**src/rtl/tl_sync_fifo_pkg.sv**
```systemverilog
// Shared helpers and types for the single-clock TileLink beat FIFO.
// Holds width/pointer helpers and the status payload seen by upstream monitors.
package tl_fifo_pkg;

    localparam int unsigned STATUS_CNT_W = 8;

    function automatic int unsigned cnt_width(input int unsigned depth);
        return $clog2(depth + 1);
    endfunction

    // Wrap by compare so non-power-of-two depths index correctly
    function automatic int unsigned ptr_next(input int unsigned ptr, input int unsigned depth);
        return (ptr == depth - 1) ? 0 : ptr + 1;
    endfunction

    typedef struct packed {
        logic [STATUS_CNT_W-1:0] count;
        logic                    almost_full;
        logic                    almost_empty;
    } tl_fifo_status_t;

endpackage

```
**src/rtl/tl_sync_fifo_if.sv**
```systemverilog
// Producer/consumer handshake bundle for tl_sync_fifo, including flush and status.
// slave = the FIFO, master = the agent driving it.
interface tl_sync_fifo_if
    import tl_fifo_pkg::*;
#(
    parameter int unsigned DATA_WIDTH = 32,
    parameter int unsigned DEPTH      = 8
) ();
    localparam int unsigned CNT_W = cnt_width(DEPTH);

    logic                  flush;
    logic                  in_valid;
    logic [DATA_WIDTH-1:0] in_data;
    logic                  in_ready;
    logic                  out_valid;
    logic [DATA_WIDTH-1:0] out_data;
    logic                  out_ready;
    logic [CNT_W-1:0]      count;
    logic                  almost_full;
    logic                  almost_empty;

    modport slave (
        input  flush, in_valid, in_data, out_ready,
        output in_ready, out_valid, out_data, count, almost_full, almost_empty
    );

    modport master (
        output flush, in_valid, in_data, out_ready,
        input  in_ready, out_valid, out_data, count, almost_full, almost_empty
    );
endinterface

```
**src/rtl/tl_sync_fifo_mem.sv**
```systemverilog
// FIFO storage: register array with one write port and one asynchronous read port.
// No reset on the array; contents are only meaningful behind the pointers.
module tl_fifo_mem #(
    parameter int unsigned DATA_WIDTH = 32,
    parameter int unsigned DEPTH      = 8,
    localparam int unsigned AW        = $clog2(DEPTH)
) (
    input  logic                  clk,
    input  logic                  we,
    input  logic [AW-1:0]         waddr,
    input  logic [DATA_WIDTH-1:0] wdata,
    input  logic [AW-1:0]         raddr,
    output logic [DATA_WIDTH-1:0] rdata
);
    logic [DATA_WIDTH-1:0] mem [DEPTH];

    always_ff @(posedge clk) begin
        if (we) mem[waddr] <= wdata;
    end

    assign rdata = mem[raddr];
endmodule

```
**src/rtl/tl_sync_fifo.sv**
```systemverilog
// Single-clock valid/ready FIFO with fill level, almost-full/empty flags and flush.
// Optional zero-latency bypass on an empty FIFO: define TL_FIFO_BYPASS_EN.
module tl_sync_fifo
    import tl_fifo_pkg::*;
#(
    parameter int unsigned DATA_WIDTH = 32,
    parameter int unsigned DEPTH      = 8,
    parameter int unsigned AF_LEVEL   = DEPTH - 2,
    parameter int unsigned AE_LEVEL   = 2
) (
    input  logic           clk,
    input  logic           reset_n,
    tl_sync_fifo_if.slave  bus
);
    localparam int unsigned CNT_W = cnt_width(DEPTH);
    localparam int unsigned PTR_W = $clog2(DEPTH);

    logic [PTR_W-1:0]      wr_ptr;
    logic [PTR_W-1:0]      rd_ptr;
    logic [CNT_W-1:0]      count;
    logic [DATA_WIDTH-1:0] rdata;
    logic                  empty;
    logic                  full;
    logic                  push;
    logic                  pop;
    logic                  pass;
    logic                  wr_en;
    logic                  rd_en;

    assign empty = (count == '0);
    assign full  = (count == CNT_W'(DEPTH));

    assign bus.in_ready = !full && !bus.flush;

`ifdef TL_FIFO_BYPASS_EN
    logic byp_c;
    // Empty FIFO forwards the producer beat straight to the consumer
    assign byp_c         = empty && !bus.flush;
    assign bus.out_valid = byp_c ? bus.in_valid : (!empty && !bus.flush);
    assign bus.out_data  = byp_c ? bus.in_data  : rdata;
    assign pass          = byp_c && bus.in_valid && bus.out_ready;
`else
    assign bus.out_valid = !empty && !bus.flush;
    assign bus.out_data  = rdata;
    assign pass          = 1'b0;
`endif

    assign push  = bus.in_valid && bus.in_ready;
    assign pop   = bus.out_valid && bus.out_ready;
    assign wr_en = push && !pass;
    assign rd_en = pop && !pass;

    assign bus.count        = count;
    assign bus.almost_full  = (count >= CNT_W'(AF_LEVEL));
    assign bus.almost_empty = (count <= CNT_W'(AE_LEVEL));

    // Pointers and fill level; flush wins over any handshake
    always_ff @(posedge clk or negedge reset_n) begin
        if (!reset_n) begin
            wr_ptr <= '0;
            rd_ptr <= '0;
            count  <= '0;
        end else if (bus.flush) begin
            wr_ptr <= '0;
            rd_ptr <= '0;
            count  <= '0;
        end else begin
            if (wr_en) wr_ptr <= PTR_W'(ptr_next(32'(wr_ptr), DEPTH));
            if (rd_en) rd_ptr <= PTR_W'(ptr_next(32'(rd_ptr), DEPTH));
            case ({wr_en, rd_en})
                2'b10:   count <= count + CNT_W'(1);
                2'b01:   count <= count - CNT_W'(1);
                default: count <= count;
            endcase
        end
    end

    tl_fifo_mem #(
        .DATA_WIDTH (DATA_WIDTH),
        .DEPTH      (DEPTH)
    ) u_mem (
        .clk   (clk),
        .we    (wr_en),
        .waddr (wr_ptr),
        .wdata (bus.in_data),
        .raddr (rd_ptr),
        .rdata (rdata)
    );
endmodule

```
**src/flat_wrapper.sv**
```systemverilog
// flat-port wrapper written by rule: the top's interface ports become plain ports
module tl_sync_fifo_flat import tl_fifo_pkg::*;
#(
    parameter int unsigned DATA_WIDTH = 32,
    parameter int unsigned DEPTH      = 8,
    parameter int unsigned AF_LEVEL   = DEPTH - 2,
    parameter int unsigned AE_LEVEL   = 2
)
  (clk, reset_n, bus_flush, bus_in_valid, bus_in_data, bus_out_ready, bus_in_ready, bus_out_valid, bus_out_data, bus_count, bus_almost_full, bus_almost_empty);
  tl_sync_fifo_if #(.DATA_WIDTH(DATA_WIDTH), .DEPTH(DEPTH)) bus_i ();
  input  logic clk;
  input  logic reset_n;
  input wire logic [$bits(bus_i.flush)-1:0] bus_flush;
  input wire logic [$bits(bus_i.in_valid)-1:0] bus_in_valid;
  input wire logic [$bits(bus_i.in_data)-1:0] bus_in_data;
  input wire logic [$bits(bus_i.out_ready)-1:0] bus_out_ready;
  output wire logic [$bits(bus_i.in_ready)-1:0] bus_in_ready;
  output wire logic [$bits(bus_i.out_valid)-1:0] bus_out_valid;
  output wire logic [$bits(bus_i.out_data)-1:0] bus_out_data;
  output wire logic [$bits(bus_i.count)-1:0] bus_count;
  output wire logic [$bits(bus_i.almost_full)-1:0] bus_almost_full;
  output wire logic [$bits(bus_i.almost_empty)-1:0] bus_almost_empty;
  assign bus_i.flush = bus_flush;
  assign bus_i.in_valid = bus_in_valid;
  assign bus_i.in_data = bus_in_data;
  assign bus_i.out_ready = bus_out_ready;
  assign bus_in_ready = bus_i.in_ready;
  assign bus_out_valid = bus_i.out_valid;
  assign bus_out_data = bus_i.out_data;
  assign bus_count = bus_i.count;
  assign bus_almost_full = bus_i.almost_full;
  assign bus_almost_empty = bus_i.almost_empty;
  tl_sync_fifo #(.DATA_WIDTH(DATA_WIDTH), .DEPTH(DEPTH), .AF_LEVEL(AF_LEVEL), .AE_LEVEL(AE_LEVEL)) u_core (.clk(clk), .reset_n(reset_n), .bus(bus_i));
endmodule
```
**config.mk**
```make
export PLATFORM = ihp-sg13g2
export DESIGN_NAME = tl_sync_fifo_flat
export DESIGN_NICKNAME = d
export VERILOG_FILES = /design/src/rtl/tl_sync_fifo_pkg.sv /design/src/rtl/tl_sync_fifo_if.sv /design/src/rtl/tl_sync_fifo_mem.sv /design/src/rtl/tl_sync_fifo.sv /design/src/flat_wrapper.sv
export SDC_FILE = /design/constraint.sdc
export NUM_CORES = 1
export LEC_CHECK = 0
export ABC_AREA = 0
export BUFFER_PORTS_ARGS = -buffer_cell sg13g2_buf_2
export CAP_MARGIN = 20
export CORE_MARGIN = 20
export CORE_UTILIZATION = 35
export DETAILED_ROUTE_END_ITERATION = 16
export GPL_TIMING_DRIVEN = 0
export PLACE_DENSITY = 0.49
export SLEW_MARGIN = 20
export SYNTH_ARGS = -nofsm -noshare
export SYNTH_HDL_FRONTEND = slang
export SYNTH_SLANG_ARGS = --single-unit
```
**constraint.sdc**
```tcl
create_clock -name clk -period 1.4 [get_ports clk]
set_input_delay 0.07 -clock clk [delete_from_list [all_inputs] [get_ports clk]]
set_output_delay 0.07 -clock clk [all_outputs]
set_load 0.02 [all_outputs]
```
[After elaboration in Yosys (flattened, before gate mapping)]
Memories as Yosys holds them, arrays and structs flattened.
Index checks and enable logic that the tools add are counted.
Word-level totals
  register bits: 10
  memory bits (writable): 256
  bits of input ports: 37
  output and inout port bits: 40
  logic and storage cells: 36
  memories: 1
Cells by class
  $add $sub $neg: 4
  $lt $le $gt $ge: 2
  equal/unequal tests: 5
  multiplexer cells: 10
  reductions and logical operators: 11
Memories
  u_core.u_mem.mem: depth 8, width 32, read ports 1, clocked after Yosys merged registers in 0, write ports 1, RTL line tl_sync_fifo_mem.sv:15  | logic [DATA_WIDTH-1:0] mem [DEPTH];
Operators with widths (count)
  3-bit 2-to-1 mux: 6
  4-bit one-hot mux with 2 select lines: 1
  3-bit by 1-bit adder with 3-bit output (second input constant): 2
  3-bit equality test (second input constant): 2
  4-bit by 1-bit adder with 4-bit output (second input constant): 1
  4-bit equality test (second input constant): 1
  4-bit by 3-bit >= comparator with 1-bit output (second input constant): 1
  4-bit by 2-bit <= comparator with 1-bit output (second input constant): 1
  1-bit logical AND: 4
  4-bit logical NOT: 1
  4-bit 2-to-1 mux: 1
  2-bit nonzero test: 2
  4-bit by 1-bit subtractor with 4-bit output (second input constant): 1
  1-bit logical NOT: 3
  3-bit nonzero test: 1
  2-bit by 1-bit equality test with 1-bit output (second input constant): 1
  2-bit equality test (second input constant): 1
  1-bit 2-to-1 mux: 2

[Depth between registers and ports, before layout]
Gate-level depths: netlist of run 1.
  depth after elaboration: 7
  depth in mapped cells: 7
  mapped depth without buffers: 4

[Modules after synthesis]
Synthesis of run 1 repeated with hierarchy kept, for this count alone.
Second synthesis, totals
  cell total of the unflattened synthesis: 773
  area, all modules: 22627.4 um^2
Modules (own cells, without submodules)
  tl_fifo_mem: times used 1, cells each 700, area each 21509.7 um^2, seq. area each 12541.1 um^2
  tl_sync_fifo: times used 1, cells each 73, area each 1117.7 um^2, seq. area each 489.9 um^2

[Worst setup path before layout of run 1]
No wires, ideal clock.
  kind: register -> register
  from: register u_core.count[0], in the netlist u_core.bus.count[0]
  to: memory u_core.u_mem.mem[0][10]
  library setup time: 0.122 ns
  data arrival time: 1.240 ns
  data required time: 1.278 ns
  path slack: 0.038 ns
  stages on the path, launching flop included: 8
  cell sequence: dfrbpq_1 > buf_2 > nor3_1 > a21o_1 > buf_8 > nor4_2 > buf_8 > mux2_1
On the way
  cells in the longest elaborated chain, start to end: 6
RTL lines
  start: declaration: RTL line tl_sync_fifo.sv:20  | logic [CNT_W-1:0] count;
  start signal: assignment: RTL line tl_sync_fifo.sv:71  | 2'b10: count <= count + CNT_W'(1);
  start signal: assignment: RTL line tl_sync_fifo.sv:72  | 2'b01: count <= count - CNT_W'(1);
  start signal: assignment: RTL line tl_sync_fifo.sv:73  | default: count <= count;
  4-bit equality test: RTL line tl_sync_fifo.sv:31  | assign full = (count == CNT_W'(DEPTH));
  1-bit logical NOT: RTL line tl_sync_fifo.sv:33  | assign bus.in_ready = !full && !bus.flush;
  1-bit logical AND: RTL line tl_sync_fifo.sv:33
  1-bit logical AND: RTL line tl_sync_fifo.sv:48  | assign push = bus.in_valid && bus.in_ready;
  1-bit 2-to-1 mux: RTL line tl_sync_fifo_mem.sv:18  | if (we) mem[waddr] <= wdata;
  1-bit 2-to-1 mux (implied by the code): RTL line tl_sync_fifo_mem.sv:18
  end: declaration: RTL line tl_sync_fifo_mem.sv:15
Every way passes these cells.

[Final worst setup path of run 1]
  from: register u_core.rd_ptr[0]
  to: output port bus_out_data[25]
On the way
  cells in the longest elaborated chain, start to end: 1
RTL lines
  start: declaration: RTL line tl_sync_fifo.sv:19  | logic [PTR_W-1:0] rd_ptr;
  start signal: assignment: RTL line tl_sync_fifo.sv:69  | if (rd_en) rd_ptr <= PTR_W'(ptr_next(32'(rd_ptr), DEPTH));
  memory read 8 x 32 bit
  end: declaration: RTL line flat_wrapper.sv:19  | output wire logic [$bits(bus_i.out_data)-1:0] bus_out_data;
Every way passes these cells.

==> results.txt, run 1 <==
Yosys top cell by area: dfrbpq_1
Routed len/inst: 34.7 um
Layout cell share with drive strength beyond 1: 0.177
Top-count cell post-synth: mux2_1
R2r startpoint: u_core.bus.count[3]
Max_cap viols: 0
CP dominant cell by count: buf_16
Worst-path fanout max: 8
Core Region: 63200 um2
Grt total ovfl: 0
Dpl hpwl: 30800 um
DR vias: 6872
CTS max path bufs: 3
Die Wd: 294 um
GPL Wtd Cong: 0.485
Largest family of logic cells by synthesized area: multiplexers
WP data required: 1.33 ns
Fin. Hold Viols: 0
Fin crit period: 1.41 ns
Delay-heaviest family, CP: buffers and inverters
DRT Pass-1 Iters: 4
Outcome: finished, violations left
Mux share of post-synthesis cell area: 0.341
Slew margin rel.: 0.898
Cell variety after synth: 32
Vias in the first global route: 7893
Final setup margin: -0.00905 ns
Largest net degree at the start of global routing: 9
Fin area: 28800 um2
Post-synthesis compound-gate area fraction: 0.00860
Max-slew violations: 0
Unrepaired setup endpoints after global routing: yes
R2R Setup Slk: 0.07 ns
#FFs+latches synth: 266
Failing checks: setup timing
Crit path capture type: output port
Worst-margin pin slew: 0.256 ns
Worst Path Arrival: 1.34 ns
PortBufs: 42
Yosys top cell area share: 0.577
Syn Std Cell Area: 22600 um2
Area Growth Syn to Fin: 27.5%
Antenna diodes: 0
IO Pins: 77
CTS tree: built
Routed Antenna Nets: 0
Buf/Inv on CP: 5
Die Span Y: 294 um
N_taps: 0
Inserted Clock Buffers: 43
CP Cell Sequence: buf_8 > buf_16 > buf_16 > buf_16 > mux4_1 > mux2_1 > buf_8
Register area share after synthesis: 0.577
FF-to-FF path depth: 9
P per Cell Area: 745 nW/um2
Crit path max-delay cell type: mux4_1
Hold Crit Start: bus_in_valid
Die ar.: 86400 um2
Final setup TNS: -0.0117 ns
YS warnings: 1
Hold Crit Endpoint: u_core.bus.count[3]
Synth top area cells: dfrbpq_1 58%, mux2_1 23%, mux4_1 11%
Clock transition at the registers of the reported paths: 0.03 ns
Synth cell count leaders: 290 x mux2_1, 266 x dfrbpq_1, 64 x mux4_1
CP peak stage delay: 0.25 ns
Simple-gate area share of the yosys netlist: 0.0239
Total Wirelength: 42000 um
Final Power: 21400 uW
Fin nets: 1243
Initial Util: 0.357
Clock latency on the worst-skew pair: 0.31 ns
Mean area per synthesized cell: 28.6 um2
Skew final: 0.00945 ns
Row count: 66
Metal4 wire length: 124 um
Min-Delay Path Depth: 4
Leak: 2.40 uW
GRT Total Usage: 0.0647
Post-synthesis cell count: 790
Vias/cell: 5.67
Xor-xnor portion of the synthesized cell area: 0.00193
WS Path Type: reg -> out
Crit path launch type: flop
Maximum vdd drop: 0.00647 V
Tcrit/Tclk final: 1.01
CTS HTree Levels: 3
Root Driver: buf_8
Antenna violations before repair: 0
Max-fanout violation count: 0
Drt drc: 0
Sink Count: 266
Area after DPL: 25100 um2
Initial DRC Count: 208
Ys flop type: dfrbpq_1
Capturing point of the worst reg2reg path: u_core.u_mem.mem[2][12]
Setup violators final: 2
Fmax: 710 MHz
First-pass GRT wire length: 61800 um
Wl on Metal2: 21200 um
Hold WC Path Type: in -> reg
Metal3 wire len: 20700 um
==> sequential cells by signal, indices dropped and copies added, names as in the netlist <==
name and count:
u_core.rd_ptr 3, u_core.bus.count 4, u_core.wr_ptr 3, u_core.u_mem.mem 256
==> tightest hold or removal path, delay by kind of cell <==
kind	cells	cell delay, ns
AND/OR/NAND/NOR	1	0.08
AO/OA/AOI/OAI	2	0.08
buffers and inverters	1	0.08
==> placed cells by master (no fill, tap or decap), drive strengths merged, types with 2 or more instances in the layout <==
master	netlist	final
buf	89	253
nor3	4	4
nor2	10	10
mux2	290	290
inv	7	7
nand2	6	6
nand3b	4	4
nor4	6	6
dlygate4sd3	0	2
nand2b	3	3
xnor2	2	2
o21ai	6	6
or2	2	2
nor2b	4	4
a21oi	12	12
dfrbpq	266	266
mux4	64	64
a21o	2	2
or3	3	3
nand4	4	4
tiehi	1	256
==> cell families (layout without fill, tap and decap cells) <==
| kind of cell | Yosys count | count (layout) |
|---|---|---|
| AND/OR/NAND/NOR | 50 | 50 |
| multiplexers | 354 | 354 |
| flip-flops | 266 | 266 |
| AO/OA/AOI/OAI | 20 | 20 |
| buffers and inverters | 96 | 262 |
| other | 1 | 256 |
| XOR/XNOR | 3 | 3 |
==> repair_timing <==
action                                  CTS  global route
hold buffers                              2             0
endpoints found under the setup margin  276           205
cloned                                    0             0
hold endpoints to repair                  7             0
setup buffers                            19             7
resized for setup                       157            37
pin swaps                                 8             4
==> through the flow <==
stage / utilization / cells / hold WS (ns) / worst slack (ns)
2_1_floorplan: - / 1045 / 0.167 / 0.0382
3_3_place_gp: 0.392 / 1087 / 0.306 / -0.277
3_5_place_dp: 0.398 / 1135 / 0.273 / -0.729
4_1_cts: 0.450 / 1205 / 0.0160 / -0.0613
5_1_grt: 0.455 / 1211 / 0.0165 / -0.116
6_report: 0.455 / 1211 / 0.0413 / -0.00905
==> metal layers <==
layer,part of all wire,up-vias,global-route usage
Metal3,0.49,22,0.117
Metal1,-,3770,-
Metal4,0.0029,0,0
Metal2,0.50,3080,0.144
Metal5,0,-,0
==> how the worst max path moves through the flow <==
| stage | start | endpoint | cells after the start |
|---|---|---|---|
| floorplan | u_core.bus.count[0] | u_core.u_mem.mem[0][10] | 7 |
| global route | u_core.rd_ptr[0] | bus_out_data[25] | 7 |
| CTS | u_core.rd_ptr[1] | bus_out_data[25] | 7 |
| detailed placement | u_core.rd_ptr[0] | bus_out_data[18] | 8 |
| finish | u_core.rd_ptr[0] | bus_out_data[25] | 7 |
| global placement | u_core.bus.count[0] | u_core.u_mem.mem[1][1] | 7 |
==> power breakdown <==
group / switching, uW / internal, uW / total (uW)
logic: 923 / 1620 / 2540
registers: 295 / 11500 / 11800
clock network: 2390 / 4710 / 7100
==> cell type report <==
| class | instances | area, um2 |
|---|---|---|
| tie cells | 256 | 1860 |
| multi-input cells | 427 | 8500 |
| plain buffers | 87 | 1280 |
| flip-flops and latches | 266 | 13000 |
| repair buffers | 118 | 1990 |
| fillers | 3473 | 34500 |
| inverters | 7 | 41.7 |
| clock buffers | 50 | 2070 |
Power figures use the tool's default switching activity.
==> run 2: changes to the inputs <==
--- a/config.mk
+++ b/config.mk
@@ -13,6 +13,7 @@
 export DETAILED_ROUTE_END_ITERATION = 16
 export GPL_TIMING_DRIVEN = 0
 export PLACE_DENSITY = 0.49
+export SETUP_SLACK_MARGIN = 0.15
 export SLEW_MARGIN = 20
 export SYNTH_ARGS = -nofsm -noshare
 export SYNTH_HDL_FRONTEND = slang
==> run 2 against run 1 <==
  * The run still ends with setup timing unresolved
  * Wire length up 6.9%
  * Combinational power is 8% higher
  * Count of clock-buffer cells in the layout unchanged
  * Design area up 10%
  * Via count rose by 4.2%
  * Sequential power about the same
  * Critical path type unchanged
  * Largest power group unchanged
  * Highest routed layer unchanged
==> results.txt, run 2 (synthesized netlist as in run 1, its figures left out) <==
GPL Wtd Cong: 0.490 (was 0.485)
First-pass GRT wire length: 64600 um (was 61800 um)
CP peak stage delay: 0.23 ns (was 0.25 ns)
Antenna diodes: 0 (unchanged)
Fillers: 3288 (was 3473)
Die Span Y: 294 um (unchanged)
Antenna violations before repair: 0 (unchanged)
Max-fanout violation count: 0 (unchanged)
Core Region: 63200 um2 (unchanged)
CTS max path bufs: 3 (unchanged)
Maximum vdd drop: 0.0106 V (was 0.00647 V)
Die ar.: 86400 um2 (unchanged)
CP Cell Sequence: buf_8 > buf_16 > buf_16 > buf_16 > buf_1 > mux4_1 > mux2_2 > buf_8 (was buf_8 > buf_16 > buf_16 > buf_16 > mux4_1 > mux2_1 > buf_8)
Fmax: 698 MHz (was 710 MHz)
Crit path max-delay cell type: mux4_1 (unchanged)
CP dominant cell by count: buf_16 (unchanged)
PortBufs: 42 (unchanged)
Sink Count: 266 (unchanged)
Regs by FF count: u_core.u_mem.mem x256, u_core.bus.count x4 (unchanged)
Buf/Inv on CP: 6 (was 5)
Tcrit/Tclk final: 1.02 (was 1.01)
Largest net degree at the start of global routing: 9 (unchanged)
Pre-CTS setup slack: -0.807 ns (was -0.729 ns)
Clock transition at the registers of the reported paths: 0.03 ns (about the same)
Max_cap viols: 0 (unchanged)
Dpl hpwl: 31500 um (was 30800 um)
Worst-margin pin slew: 0.247 ns (was 0.256 ns)
Layout cell share with drive strength beyond 1: 0.208 (was 0.177)
Drt drc: 0 (unchanged)
Worst-path fanout max: 4 (was 8)
Slew margin rel.: 0.902 (was 0.898)
Top reg by flops: u_core.u_mem.mem (unchanged)
CTS HTree Levels: 3 (unchanged)
Unrepaired setup endpoints after global routing: yes (unchanged)
N_taps: 0 (unchanged)
GRT Total Usage: 0.0678 (was 0.0647)
Grt total ovfl: 0 (unchanged)
Max-slew violations: 0 (unchanged)
Hold WC Path Type: in -> reg (unchanged)
Initial DRC Count: 226 (was 208)
Most frequent cells in the layout: 281 x mux2_1, 263 x dfrbpq_1, 256 x tiehi (was 282 x mux2_1, 263 x dfrbpq_1, 256 x tiehi)
Die Wd: 294 um (unchanged)
Total Wirelength: 45000 um (was 42000 um)
Setup violators final: 10 (was 2)
CTS tree: built (unchanged)
WS Path Type: reg -> out (unchanged)
Delay-heaviest family, CP: buffers and inverters (unchanged)
Crit path launch type: flop (unchanged)
Skew final: 0.00735 ns (was 0.00945 ns)
Fin crit period: 1.43 ns (was 1.41 ns)
Area after DPL: 25200 um2 (was 25100 um2)
Max reg flops: 256 (unchanged)
Initial Util: 0.357 (unchanged)
Routed len/inst: 35.5 um (was 34.7 um)
IO Pins: 77 (unchanged)
Leak: 2.29 uW (was 2.40 uW)
Failing checks: setup timing (unchanged)
Row count: 66 (unchanged)
DR vias: 7163 (was 6872)
Outcome: finished, violations left (unchanged)
P per Cell Area: 681 nW/um2 (was 745 nW/um2)
Fin nets: 1300 (was 1243)
Clock latency on the worst-skew pair: 0.31 ns (about the same)
Final setup margin: -0.0317 ns (was -0.00905 ns)
Vias/cell: 5.65 (was 5.67)
Inserted Clock Buffers: 43 (unchanged)
Fin area: 31800 um2 (was 28800 um2)
Crit path capture type: output port (unchanged)
Area Growth Syn to Fin: 40.8% (was 27.5%)
Commonest non-fill, non-tap cell in the layout: mux2_1 (unchanged)
Fin. Hold Viols: 0 (unchanged)
DRT Pass-1 Iters: 4 (unchanged)
Routed Antenna Nets: 0 (unchanged)
Vias in the first global route: 8187 (was 7893)
WP data required: 1.33 ns (about the same)
Root Driver: buf_8 (unchanged)
Worst Path Arrival: 1.36 ns (was 1.34 ns)
run 2: cell count changes in the layout (fill, tap and decap cells not counted), sizes merged:
cell	change
buf	+57
run 2: cell type report:
| cell class | instances | area, um2 | share of cell area |
|---|---|---|---|
| Multi-Input combinational cell | 427 | 8510 | 0.268 |
| Buffer | 89 | 1860 | 0.0585 |
| Tie cell | 256 | 1860 | 0.0585 |
| Timing Repair Buffer | 173 | 4400 | 0.138 |
| Sequential cell | 266 | 13000 | 0.410 |
| Clock buffer | 50 | 2070 | 0.0652 |
| Inverter | 7 | 41.7 | 0.00131 |
run 2: final timing paths:
path	startpoint	end	slack (ns)	cells past startpoint
max	u_core.rd_ptr[0]	bus_out_data[18]	-0.03	8
min	bus_in_data[17]	u_core.u_mem.mem[1][17]	0.05	2
max reg2reg	u_core.bus.count[0]	u_core.u_mem.mem[5][12]	0.06	10
min reg2reg	u_core.u_mem.mem[5][7]	u_core.u_mem.mem[5][7]	0.31	1
max in group asynchronous	reset_n	u_core.rd_ptr[1]	0.77	3
min in group asynchronous	reset_n	u_core.wr_ptr[2]	0.31	2
run 2: per-stage QoR:
step           TNS, ns   util  hold WS (ns)  std cells  power (uW)
2_1_floorplan        0      -         0.167       1045       13400
3_3_place_gp    -18.65  0.393         0.304       1087       14000
3_5_place_dp    -87.03  0.398         0.274       1135       14100
4_1_cts          -1.57  0.477        0.0252       1232       21700
5_1_grt          -3.17  0.503        0.0166       1268       22300
6_report        -0.184  0.503        0.0529       1268       21700
run 2: where the power goes:
group	switching, uW	total, uW	internal, uW
combinational	974	2740	1760
sequential	297	11800	11500
clock	2410	7120	4710
run 2: per-layer routing:
metal	wire length, um	global-route usage	share of wire
Metal5	0	0	0
Metal3	21500	0.121	0.48
Metal4	160	0	0.0036
Metal2	23300	0.153	0.52
run 2: what timing repair did:
action / 4_1_cts / 5_1_grt
setup endpoints to repair: 276 / 269
pin swaps: 8 / 8
setup buffers: 45 / 36
endpoints found under the hold margin: 7 / 0
hold buffers: 2 / 0
resized for setup: 253 / 77
==> run 3: changes to the inputs <==
--- a/config.mk
+++ b/config.mk
@@ -12,7 +12,7 @@
 export CORE_UTILIZATION = 35
 export DETAILED_ROUTE_END_ITERATION = 16
 export GPL_TIMING_DRIVEN = 0
-export PLACE_DENSITY = 0.49
+export PLACE_DENSITY = 0.51
 export SETUP_SLACK_MARGIN = 0.15
 export SLEW_MARGIN = 20
 export SYNTH_ARGS = -nofsm -noshare
==> constraint.sdc (replaced) <==
create_clock -name clk -period 1.3 [get_ports clk]
set_input_delay 0.065 -clock clk [delete_from_list [all_inputs] [get_ports clk]]
set_output_delay 0.065 -clock clk [all_outputs]
set_load 0.02 [all_outputs]
==> run 3 against run 2 <==
  * The flow still finishes with violations (setup timing)
  * Clock power increased by 7.2%
  * Flip-flop and latch count unchanged
  * Combinational power up 9.1%
  * Design area increased by 1.3%
  * Largest cell class unchanged
  * Largest power group unchanged
  * Highest routed layer unchanged
==> results.txt, run 3 (synthesized netlist as in run 1, its figures left out) <==
Vias in the first global route: 8163 (was 8187)
Final setup TNS: -7.85 ns (was -0.184 ns)
GRT Total Usage: 0.0684 (was 0.0678)
Failing checks: setup timing (unchanged)
Setup violators final: 173 (was 10)
Antenna violations before repair: 0 (unchanged)
Row count: 66 (unchanged)
Most frequent cells in the layout: 280 x mux2_1, 263 x dfrbpq_1, 256 x tiehi (was 281 x mux2_1, 263 x dfrbpq_1, 256 x tiehi)
WP data required: 1.24 ns (was 1.33 ns)
Crit path capture type: output port (unchanged)
Initial Util: 0.357 (unchanged)
Worst-path fanout max: 3 (was 4)
Pre-CTS setup slack: -0.885 ns (was -0.807 ns)
R2R Setup Slk: -0.08 ns (was 0.06 ns)
Routed len/inst: 35.0 um (was 35.5 um)
Hold Crit Endpoint: u_core.rd_ptr[0] (was u_core.u_mem.mem[1][17])
CTS tree: built (unchanged)
Clock transition at the registers of the reported paths: 0.03 ns (about the same)
Top reg by flops: u_core.u_mem.mem (unchanged)
N_taps: 0 (unchanged)
CTS max path bufs: 3 (unchanged)
IO Pins: 77 (unchanged)
Area Growth Syn to Fin: 42.6% (was 40.8%)
GR Metal4 Demand/Resource: 0 (unchanged)
Total Wirelength: 45200 um (was 45000 um)
Die Span Y: 294 um (unchanged)
First-pass GRT wire length: 65400 um (was 64600 um)
Largest net degree at the start of global routing: 9 (unchanged)
Hold Crit Start: bus_out_ready (was bus_in_data[17])
Core Region: 63200 um2 (unchanged)
Drt drc: 0 (unchanged)
Grt peak-use layer: Metal2 (unchanged)
GPL Wtd Cong: 0.487 (was 0.490)
CP dominant cell by count: buf_8 (was buf_16)
PortBufs: 42 (unchanged)
Worst Path Arrival: 1.35 ns (was 1.36 ns)
Initial DRC Count: 227 (was 226)
Fin nets: 1323 (was 1300)
Leak: 2.28 uW (was 2.29 uW)
Vias/cell: 5.61 (was 5.65)
Capturing point of the worst reg2reg path: u_core.u_mem.mem[0][26] (was u_core.u_mem.mem[5][12])
Routed Antenna Nets: 0 (unchanged)
Area after DPL: 25200 um2 (unchanged)
Maximum vdd drop: 0.00919 V (was 0.0106 V)
WS Path Type: reg -> out (unchanged)
Regs by FF count: u_core.u_mem.mem x256, u_core.bus.count x4 (unchanged)
Fin area: 32200 um2 (was 31800 um2)
CTS HTree Levels: 3 (unchanged)
FF-to-FF path depth: 10 (unchanged)
Max reg flops: 256 (unchanged)
Unrepaired setup endpoints after global routing: yes (unchanged)
Slew margin rel.: 0.904 (was 0.902)
DRT Pass-1 Iters: 4 (unchanged)
Final setup margin: -0.119 ns (was -0.0317 ns)
R2r startpoint: u_core.bus.count[0] (unchanged)
P per Cell Area: 725 nW/um2 (was 681 nW/um2)
Tcrit/Tclk final: 1.09
GR Util Metal3: 0.117 (was 0.121)
Fmax: 705 MHz
Worst-margin pin slew: 0.240 ns (was 0.247 ns)
Grt total ovfl: 0 (unchanged)
Inserted Clock Buffers: 43 (unchanged)
Die ar.: 86400 um2 (unchanged)
Max-slew violations: 0 (unchanged)
Fin crit period: 1.42 ns
Fin. Hold Viols: 0 (unchanged)
DR vias: 7245 (was 7163)
Clock latency on the worst-skew pair: 0.31 ns (about the same)
Hold WC Path Type: in -> reg (unchanged)
Die Wd: 294 um (unchanged)
CP peak stage delay: 0.29 ns (was 0.23 ns)
Max-fanout violation count: 0 (unchanged)
Commonest non-fill, non-tap cell in the layout: mux2_1 (unchanged)
GRT Metal2 Usage: 0.160 (was 0.153)
Crit path launch type: flop (unchanged)
Antenna diodes: 0 (unchanged)
Skew final: 0.00700 ns (was 0.00735 ns)
Dpl hpwl: 31600 um (was 31500 um)
Sink Count: 266 (unchanged)
Root Driver: buf_8 (unchanged)
Max_cap viols: 0 (unchanged)
Layout cell share with drive strength beyond 1: 0.232 (was 0.208)
Min-Delay Path Depth: 4 (was 2)
Outcome: finished, violations left (unchanged)
CP Cell Sequence: buf_8 > buf_16 > buf_1 > mux4_1 > mux2_2 > buf_8 (was buf_8 > buf_16 > buf_16 > buf_16 > buf_1 > mux4_1 > mux2_2 > buf_8)
Crit path max-delay cell type: mux4_1 (unchanged)
==> run 3: changes by cell type in the layout (fill, tap and decap cells not counted), moves of 2 or more <==
cell / previous run / this run
nor2_1: 10 / 6
nor2_2: 0 / 4
a21oi_1: 11 / 8
buf_2: 43 / 45
buf_16: 129 / 123
buf_8: 61 / 83
a21oi_2: 1 / 4
buf_4: 8 / 13
==> run 3: how the worst max path moves through the flow <==
stage                        startpoint                 endpoint  slack (ns)  depth (start not counted)
detailed placement     u_core.rd_ptr[0]          bus_out_data[4]       -0.88                          8
CTS                    u_core.rd_ptr[0]          bus_out_data[6]       -0.20                          8
finish                 u_core.rd_ptr[0]         bus_out_data[25]       -0.12                          6
floorplan           u_core.bus.count[0]  u_core.u_mem.mem[0][10]       -0.02                          7
global route           u_core.rd_ptr[0]         bus_out_data[25]       -0.25                          8
global placement       u_core.rd_ptr[1]         bus_out_data[31]       -0.27                          5
==> run 3: cell type report <==
cell class / instances / area (um2)
buffer: 89 / 1890
clock buffer: 50 / 2070
fill: 3242 / 31000
inverter: 7 / 54.4
multi-input combinational: 427 / 8560
sequential: 266 / 13000
tie: 256 / 1860
timing repair buffer: 196 / 4720
==> run 3: stage by stage <==
stage          power [uW]  std cells  utilization  hold slack (ns)
6_report            23300       1291        0.509           0.0531
5_1_grt             24000       1291        0.509           0.0244
4_1_cts             23400       1262        0.495           0.0202
3_5_place_dp        15200       1135        0.398            0.268
3_3_place_gp        15100       1087        0.393            0.304
2_1_floorplan       14500       1045            -            0.162
==> run 3: what timing repair did <==
| action | in CTS | in global routing |
|---|---|---|
| setup buffers | 74 | 29 |
| gates resized for setup | 318 | 63 |
| hold buffers | 3 | 0 |
| endpoints found under the setup margin | 294 | 298 |
| endpoints found under the hold margin | 7 | 0 |
| pin swaps | 10 | 13 |
==> run 3: worst max-delay path, delay by kind of cell, from the launching register on <==
kind | cells | cell delay (ns)
multiplexers | 2 | 0.46
buffers and inverters | 4 | 0.40
flip-flops | 1 | 0.18
==> run 3: where the power goes <==
group          switching [uW]  internal [uW]
combinational            1060           1930
clock                    2560           5070
sequential                323          12400
total                    3940          19400
==> run 3: metal layers <==
layer,share of wire,wire length (um),up-vias
Metal1,-,-,3945
Metal2,0.54,24400,3290
Metal3,0.46,20700,10
Metal4,0.00093,42,0
Metal5,0,0,-
